<file path="src/rtl/morra_game_ctrl.sv">
// Sequencing controller for the morra cinese datapath: setup/evaluate/end strobes,
// round and win bookkeeping against a limit latched at setup, and game-end detection.
module morra_game_ctrl #(
  parameter int BASE_MANCHE = 4,
  parameter int CNT_W       = 5,
  parameter int TIMEOUT     = 16
) (
  input  logic             clk,
  input  logic             rst,
  input  logic             INIZIO,
  input  logic [1:0]       PRIMO,
  input  logic [1:0]       SECONDO,
  input  logic [1:0]       MANCHE_IN,
  input  logic [1:0]       PARTITA_IN,
  output logic             INIZIO_SETUP,
  output logic             INIZIO_CONTO,
  output logic             FINE_CONTO,
  output logic [1:0]       STATO,
  output logic [CNT_W-1:0] N_MANCHE,
  output logic [1:0]       PARTITA
);

  localparam int TW = (TIMEOUT > 0) ? $clog2(TIMEOUT + 1) : 1;

  typedef enum logic [1:0] {
    S_IDLE  = 2'b00,
    S_SETUP = 2'b01,
    S_GIOCO = 2'b10,
    S_FINE  = 2'b11
  } state_t;

  state_t           state, next_state;
  logic             vld_p1;
  logic [CNT_W-1:0] n_manche, w1, w2, limit;
  logic [TW-1:0]    to_cnt;
  logic [1:0]       partita;
  logic             setup_q, conto_q, fine_q;

  logic [CNT_W-1:0] n_upd, w1_upd, w2_upd;
  logic [TW-1:0]    to_upd;
  logic [1:0]       res_nxt;

  function automatic logic [CNT_W-1:0] sat_inc_cnt(input logic [CNT_W-1:0] x);
    return (x == {CNT_W{1'b1}}) ? x : x + CNT_W'(1);
  endfunction

  function automatic logic [TW-1:0] sat_inc_to(input logic [TW-1:0] x);
    return (x == {TW{1'b1}}) ? x : x + TW'(1);
  endfunction

  function automatic logic [1:0] score_result(input logic [CNT_W-1:0] a,
                                              input logic [CNT_W-1:0] b);
    if (a > b)      return 2'b01;
    else if (b > a) return 2'b10;
    else            return 2'b11;
  endfunction

  // Round accounting: MANCHE_IN is only trusted when vld_p1 is set, i.e. from the
  // second GIOCO cycle on, matching the datapath's one-cycle result latency.
  always_comb begin
    n_upd   = n_manche;
    w1_upd  = w1;
    w2_upd  = w2;
    to_upd  = to_cnt;
    if (state == S_GIOCO && vld_p1) begin
      case (MANCHE_IN)
        2'b01: begin
          n_upd  = sat_inc_cnt(n_manche);
          w1_upd = sat_inc_cnt(w1);
          to_upd = '0;
        end
        2'b10: begin
          n_upd  = sat_inc_cnt(n_manche);
          w2_upd = sat_inc_cnt(w2);
          to_upd = '0;
        end
        2'b11: begin
          n_upd  = sat_inc_cnt(n_manche);
          to_upd = '0;
        end
        default: to_upd = sat_inc_to(to_cnt);
      endcase
    end
  end

  always_comb begin
    next_state = state;
    res_nxt    = partita;
    case (state)
      S_IDLE:  if (INIZIO) next_state = S_SETUP;
      S_SETUP: next_state = S_GIOCO;
      S_GIOCO: begin
        if (INIZIO) begin
          next_state = S_SETUP;
        end else if (vld_p1) begin
          if (PARTITA_IN != 2'b00) begin
            next_state = S_FINE;
            res_nxt    = PARTITA_IN;
          end else if (n_upd == limit) begin
            next_state = S_FINE;
            res_nxt    = score_result(w1_upd, w2_upd);
          end else if (TIMEOUT != 0 && to_upd == TW'(TIMEOUT)) begin
            next_state = S_FINE;
            res_nxt    = 2'b11;
          end
        end
      end
      S_FINE:  if (INIZIO) next_state = S_SETUP;
      default: next_state = S_IDLE;
    endcase
  end

  // State, strobes and counters; strobes are decoded from next_state so they line up
  // with STATO and at most one can be high.
  always_ff @(posedge clk) begin
    if (rst) begin
      state    <= S_IDLE;
      vld_p1   <= 1'b0;
      setup_q  <= 1'b0;
      conto_q  <= 1'b0;
      fine_q   <= 1'b0;
      n_manche <= '0;
      w1       <= '0;
      w2       <= '0;
      limit    <= CNT_W'(BASE_MANCHE);
      to_cnt   <= '0;
      partita  <= 2'b00;
    end else begin
      state   <= next_state;
      vld_p1  <= (state == S_GIOCO) && (next_state == S_GIOCO);
      setup_q <= (next_state == S_SETUP);
      conto_q <= (next_state == S_GIOCO);
      fine_q  <= (next_state == S_FINE) && (state != S_FINE);
      if (next_state == S_SETUP) begin
        limit    <= CNT_W'(BASE_MANCHE) + CNT_W'({PRIMO, SECONDO});
        n_manche <= '0;
        w1       <= '0;
        w2       <= '0;
        to_cnt   <= '0;
        partita  <= 2'b00;
      end else if (state == S_GIOCO) begin
        n_manche <= n_upd;
        w1       <= w1_upd;
        w2       <= w2_upd;
        to_cnt   <= to_upd;
        partita  <= res_nxt;
      end
    end
  end

  assign STATO        = state;
  assign INIZIO_SETUP = setup_q;
  assign INIZIO_CONTO = conto_q;
  assign FINE_CONTO   = fine_q;
  assign N_MANCHE     = n_manche;
  assign PARTITA      = partita;

endmodule

</file>
<file path="config.mk">
export PLATFORM = asap7
export DESIGN_NAME = morra_game_ctrl
export DESIGN_NICKNAME = d
export VERILOG_FILES = /design/src/rtl/morra_game_ctrl.sv
export SDC_FILE = /design/constraint.sdc
export NUM_CORES = 1
export LEC_CHECK = 0
export BUFFER_PORTS_ARGS = -buffer_cell BUFx2_ASAP7_75t_R
export CORE_ASPECT_RATIO = 1.5
export CORE_MARGIN = 1
export CORE_UTILIZATION = 40
export CORNER = BC
export DETAILED_ROUTE_END_ITERATION = 8
export GPL_TIMING_DRIVEN = 1
export REMOVE_ABC_BUFFERS = 1
export SYNTH_ARGS = -nofsm -noshare
export SYNTH_HDL_FRONTEND = slang
export SYNTH_SLANG_ARGS = --single-unit
</file>
<file path="constraint.sdc">
# times in ps, capacitances in fF
create_clock -name clk -period 460 [get_ports clk]
set_input_delay 23 -clock clk [delete_from_list [all_inputs] [get_ports clk]]
set_output_delay 23 -clock clk [all_outputs]
set_load 0.5 [all_outputs]
</file>
==> results of run 1 <==
## Yosys cell counts (all sizes together)
cell type  number  share of area
XOR2            3          0.017
AND2           10          0.031
NAND3           1         0.0057
AND4            4          0.014
AO32            4          0.017
NOR3            1         0.0057
AO221           2          0.011
AO22            5          0.023
OA31            2          0.015
OR5             4          0.017
OR4             9          0.035
OAI22           1         0.0052
AOI211          1         0.0062
AOI22           4          0.021
OA21           11          0.040
BUF             7          0.021
AOI21           6          0.025
OR2             5          0.019
AO21            6          0.019
XNOR2           3          0.017
INV            32          0.050
NAND2           7          0.022
OR3            13          0.041
NOR2           22          0.068
DFFHQN         33           0.34
OAI21          10          0.041
OA22            2          0.010
OA211           6          0.025
MAJ             1         0.0046
AND5            2         0.0083
AND3            9          0.028
## worst max-delay path, stage by stage (launching register included)
cell and delay [ps]:
DFFHQNx1 69, INVx2 26, OR3x1 43, OR4x1 38, AO21x1 19, AO221x2 28, OA31x2 20, OR3x2 30
NAND2x1 9, OA211x2 20
## layout make-up
type                    count  share of cell area
flip-flops and latches     33               0.297
repair buffers             27              0.0608
multi-input cells         154               0.514
inverters                  32              0.0437
clock buffers               7              0.0171
well taps                  74              0.0667
## through the flow
step,setup slack [ps],util,cells,hold slack (ps)
3_3_place_gp,152,0.463,315,35.7
5_1_grt,140,0.476,327,4.06
6_report,149,0.476,327,4.99
2_1_floorplan,166,-,219,19.4
4_1_cts,150,0.475,326,0.827
3_5_place_dp,148,0.463,315,35.8
## flip-flops by register name (all words and copies together) (netlist names)
| name | count |
|---|---|
| to_cnt | 5 |
| w1 | 5 |
| INIZIO_CONTO | 1 |
| N_MANCHE | 5 |
| vld_p1 | 1 |
| w2 | 5 |
| INIZIO_SETUP | 1 |
| STATO | 2 |
| limit | 5 |
| PARTITA | 2 |
| FINE_CONTO | 1 |
## what timing repair did
action,in CTS,in global routing
endpoints found under the setup margin,0,0
hold endpoints to repair,5,1
setup buffers,0,0
hold buffers,4,1
## power breakdown
part | total (uW) | internal [uW] | switching [uW]
clock | 57.6 | 22.6 | 35.0
sequential | 112 | 110 | 2.02
combinational | 20.1 | 8.63 | 11.5
## worst max-delay path by stage
stage | from | endpoint | slack, ps | depth (start not counted)
3_5_place_dp | STATO[0] | PARTITA[1] | 148 | 9
5_1_grt | STATO[0] | PARTITA[1] | 140 | 9
6_report | STATO[0] | PARTITA[1] | 149 | 9
2_1_floorplan | STATO[0] | PARTITA[0] | 166 | 9
4_1_cts | STATO[0] | PARTITA[1] | 150 | 9
3_3_place_gp | STATO[0] | PARTITA[0] | 152 | 9
## routing by layer
layer | wire [um] | GRT usage
M6 | 0 | 0
M7 | 0 | 0
M2 | 187 | 0.118
M4 | 28 | 0.0187
M5 | 20 | 0.0256
M3 | 311 | 0.152
## cells by family (layout without fill, tap and decap cells)
family                   count (synthesis)  after routing  share of synthesized area
AO/OA/AOI/OAI                           60             60                      0.257
XOR/XNOR                                 6              6                     0.0340
adder cells (fa/ha/maj)                  1              1                    0.00464
buffers and inverters                   39             66                     0.0707
flip-flops                              33             33                      0.340
AND/OR/NAND/NOR                         87             87                      0.293
==> flow_metrics.tcl, run 1 <==
set metrics [dict create \
    status "complete, no violations" \
    arrival_ps 341 \
    ys_warn_count 1 \
    worst-path-max-fanout 11 \
    path_clk_slew_ps 23 \
    grtUsageTotal 0.0652 \
    fmax_mhz 3210 \
    drive_gt1_frac 0.332 \
    numCtsBuffers 5 \
    hold_end "limit[2]" \
    ios 23 \
    root_buffer "BUFx2" \
    rr_startpoint "STATO[0]" \
    drt_first_pass_iters 4 \
    reg2reg_slack_ps 149 \
    syn2layout_area_growth_pct 14.5 \
    cts_tree "built" \
    power_density_mw_per_mm2 5850 \
    first_iter_violations 25 \
    critPathKind "reg -> reg" \
    portBuffers 22 \
    design_area_sq_um 32.4 \
    hp-start "PRIMO[0]" \
    netlist_area_sq_um 28.3 \
    r2r_end "PARTITA[1]" \
    drc 0 \
    final_cell_mix "DFFHQNx1 (33), BUFx2 (33), INVx1 (31)" \
    grt_pass1_wl_um 902 \
    dieWidth_um 8.86 \
    required_ps 489 \
    total_power_uw 189 \
    post_drt_wl_per_cell_um 1.67 \
    viasPerCell 6.37 \
    relSlewSlack 0.704 \
    ff2ff_path_depth 9 \
    antenna_cells 0 \
    syn_area_per_cell_sq_um 0.125 \
    ys_ff_latch 33 \
    cap_violations 0 \
    rows 37 \
    hold_viol_final 0 \
    setup-tns-final_ps 0 \
    min_period_ps 311 \
    synth_cell_types 37 \
    clock-sinks 33 \
    coreArea_sq_um 68.0 \
    dieHeight_um 12.3 \
    start_util 0.416 \
    regArea_sq_um 9.62 \
    fin_crit_sh 0.677 \
    skew_ps 3.04 \
    max-vdd-ir-drop_mv 1.30 \
    dpl.hpwl_um 428 \
    setup.worst_path.end_class "register" \
    finalSetupViolCount 0 \
    hp-class "in -> reg" \
    dpl-instance-area_sq_um 31.4 \
    start_kind "register" \
    grt_max_degree 19 \
    gp_congestion 0.533 \
    cts-htree-levels 2 \
    leakagePower_uw 0.0193 \
    cts.repair.resized 0 \
    holdPathStages 3 \
    ys_seq_area_frac 0.340 \
    drt_wl_total_um 547 \
    ant_nets 0 \
    route.vias.total 2082 \
    synthCells 226 \
    clkLatencyLatePin_ps 37 \
    multi_input_area_sq_um 16.7 \
    dieArea_sq_um 109 \
    fin_nets 264 \
    grt-ovfl-total 0 \
    n_fill_cell 370 \
    drv_slew 0 \
    worstMarginPinSlew_ps 94.9 \
    grt_pass1_vias 2020 \
    rsz0062_at_grt "false" \
    cts_max_path_buffers 2 \
]
Power figures use the tool's default switching activity.
==> inputs of run 2 (changes only) <==
clock period = 255 ps   (was 460 ps; I/O delays follow)
==> flow_metrics.tcl, run 2 (synthesis gave the netlist of run 1 again) <==
set metrics [dict create \
    power_density_mw_per_mm2 9720 \
    rsz0062_at_grt "true" \
    slowest_delay_ps 50 \
    leakagePower_uw 0.0247 \
    required_ps 286 \
    grt_max_degree 19 \
    relSlewSlack 0.701 \
    swShare 0.260 \
    dpl.hpwl_um 470 \
    setup.worst_path.end_class "register" \
    path_clk_slew_ps 23 \
    pwr-share-clk 0.301 \
    syn2layout_area_growth_pct 27.6 \
    ff2ff_path_depth 10 \
    dpl-instance-area_sq_um 34.3 \
    root_buffer "BUFx2" \
    portBuffers 22 \
    numCtsBuffers 5 \
    route.vias.total 2252 \
    dpl.cell_count 346 \
    grt_pass1_vias 2187 \
    drt_first_pass_iters 4 \
    first_iter_violations 33 \
    top_layer_used "M5" \
    cts_tree "built" \
    viasPerCell 6.12 \
    dr_wl_m4_um 33 \
    clkLatencyLatePin_ps 38 \
    drt_wl_total_um 598 \
    critPathKind "reg -> reg" \
    final_cell_mix "BUFx2 (39), DFFHQNx1 (32), BUFx3 (32)" \
    path_buf_inv 2 \
    power_frac_comb 0.128 \
    ios 23 \
    critPathLaunch "STATO[0]" \
    intPower_uw 260 \
    design_area_sq_um 36.1 \
    cts_max_path_buffers 2 \
    pwr-share-seq 0.571 \
    n_fill_cell 405 \
    antenna_cells 0 \
    dieHeight_um 12.3 \
    fin_nets 305 \
    worstSetupPathDepth 10 \
    finalSetupViolCount 1 \
    drc 0 \
    critPathSlowestCell "DFFHQNx1" \
    hp-class "in -> reg" \
    grt_pass1_wl_um 963 \
    cts-htree-levels 2 \
    final_common_cell "BUFx2" \
    cap_violations 0 \
    fin_ws_ps -0.897 \
    p_switching_uw 91.1 \
    drv_slew 0 \
    skew_ps 2.71 \
    arrival_ps 287 \
    dieWidth_um 8.86 \
    hold_viol_final 0 \
    hp-start "PARTITA_IN[1]" \
    post_layout_nonfiller_instances 368 \
    clock-sinks 33 \
    start_util 0.416 \
    violations "negative setup slack" \
    cp-endpoint "PARTITA[1]" \
    worstMarginPinSlew_ps 95.6 \
    coreArea_sq_um 68.0 \
    status "finished with violations" \
    crit_family "simple AND/OR/NAND/NOR gates" \
    rr_startpoint "STATO[0]" \
    reg2reg_slack_ps -0.9 \
    drive_gt1_frac 0.432 \
    worst-path-max-fanout 8 \
    cp_cell_sequence "INVx2 -> BUFx6f -> OR5x1 -> OR3x1 -> OA21x2 -> AO22x1 -> OR4x1 -> AND3x1 -> OAI21x1 -> OA211x2" \
    start_kind "register" \
    max-vdd-ir-drop_mv 2.15 \
    grtUsageTotal 0.0705 \
    fin_crit_sh 1.00 \
    dieArea_sq_um 109 \
    ant_nets 0 \
    m3WireLength_um 353 \
    wl_m2_um 193 \
    gp_congestion 0.551 \
    post_drt_wl_per_cell_um 1.63 \
    fmax_mhz 3910 \
    grt-ovfl-total 0 \
    dpl_worst_slack_ps -8.03 \
    whs_ps 2.04 \
    rows 37 \
    r2r_end "PARTITA[1]" \
    min_period_ps 256 \
]
[run 2: cell types whose count changed in the layout (fill, tap and decap cells not counted), sizes merged]
cell  delta
BUF     +41
[run 2: per-layer routing]
layer,vias up,GRT usage
M5,0,0.0272
M2,1215,0.117
M6,0,0
M7,-,0
M1,935,-
M4,18,0.0203
M3,84,0.173
[run 2: layout make-up]
type | count | area, sq um | share of cell area
flip-flops and latches | 33 | 9.64 | 0.267
clock buffers | 7 | 0.554 | 0.0154
repair buffers | 68 | 5.64 | 0.156
inverters | 32 | 1.41 | 0.0392
multi-input cells | 154 | 16.7 | 0.462
well taps | 74 | 2.16 | 0.0598
[run 2: worst min path at each step]
| stage | to | depth (start not counted) |
|---|---|---|
| floorplan | FINE_CONTO | 1 |
| global placement | limit[2] | 2 |
| detailed placement | limit[2] | 2 |
| CTS | limit[4] | 3 |
| global route | PARTITA[1] | 3 |
| finish | PARTITA[0] | 3 |
[run 2: stage by stage]
stage	TNS (ps)	util	power [uW]
after detailed placement	-16.8	0.505	249
after CTS	-0.456	0.525	353
final	-0.897	0.531	351
after global routing	-13.1	0.531	360
after floorplan	-160	-	232
after global placement	-9.53	0.505	249
[run 2: repair_timing]
action,in CTS,in global routing
resized for setup,0,2
hold buffers,11,0
pin swaps,8,2
endpoints found under the hold margin,8,0
setup endpoints to repair,2,3
setup buffers,0,4
[run 2: tightest hold or removal path, delay by kind of cell]
kind / cells / cell delay [ps]
buffers and inverters: 1 / 13
AOI/OAI and AO/OA: 2 / 28
[run 2: power by group through the flow]
stage	Clock (uW)	Combinational (uW)	Sequential (uW)
after floorplan	0	23.4	209
after global placement	0	40.9	208
after detailed placement	0	41.1	208
after CTS	108	44.8	200
after global routing	113	46.7	200
final	106	44.8	200
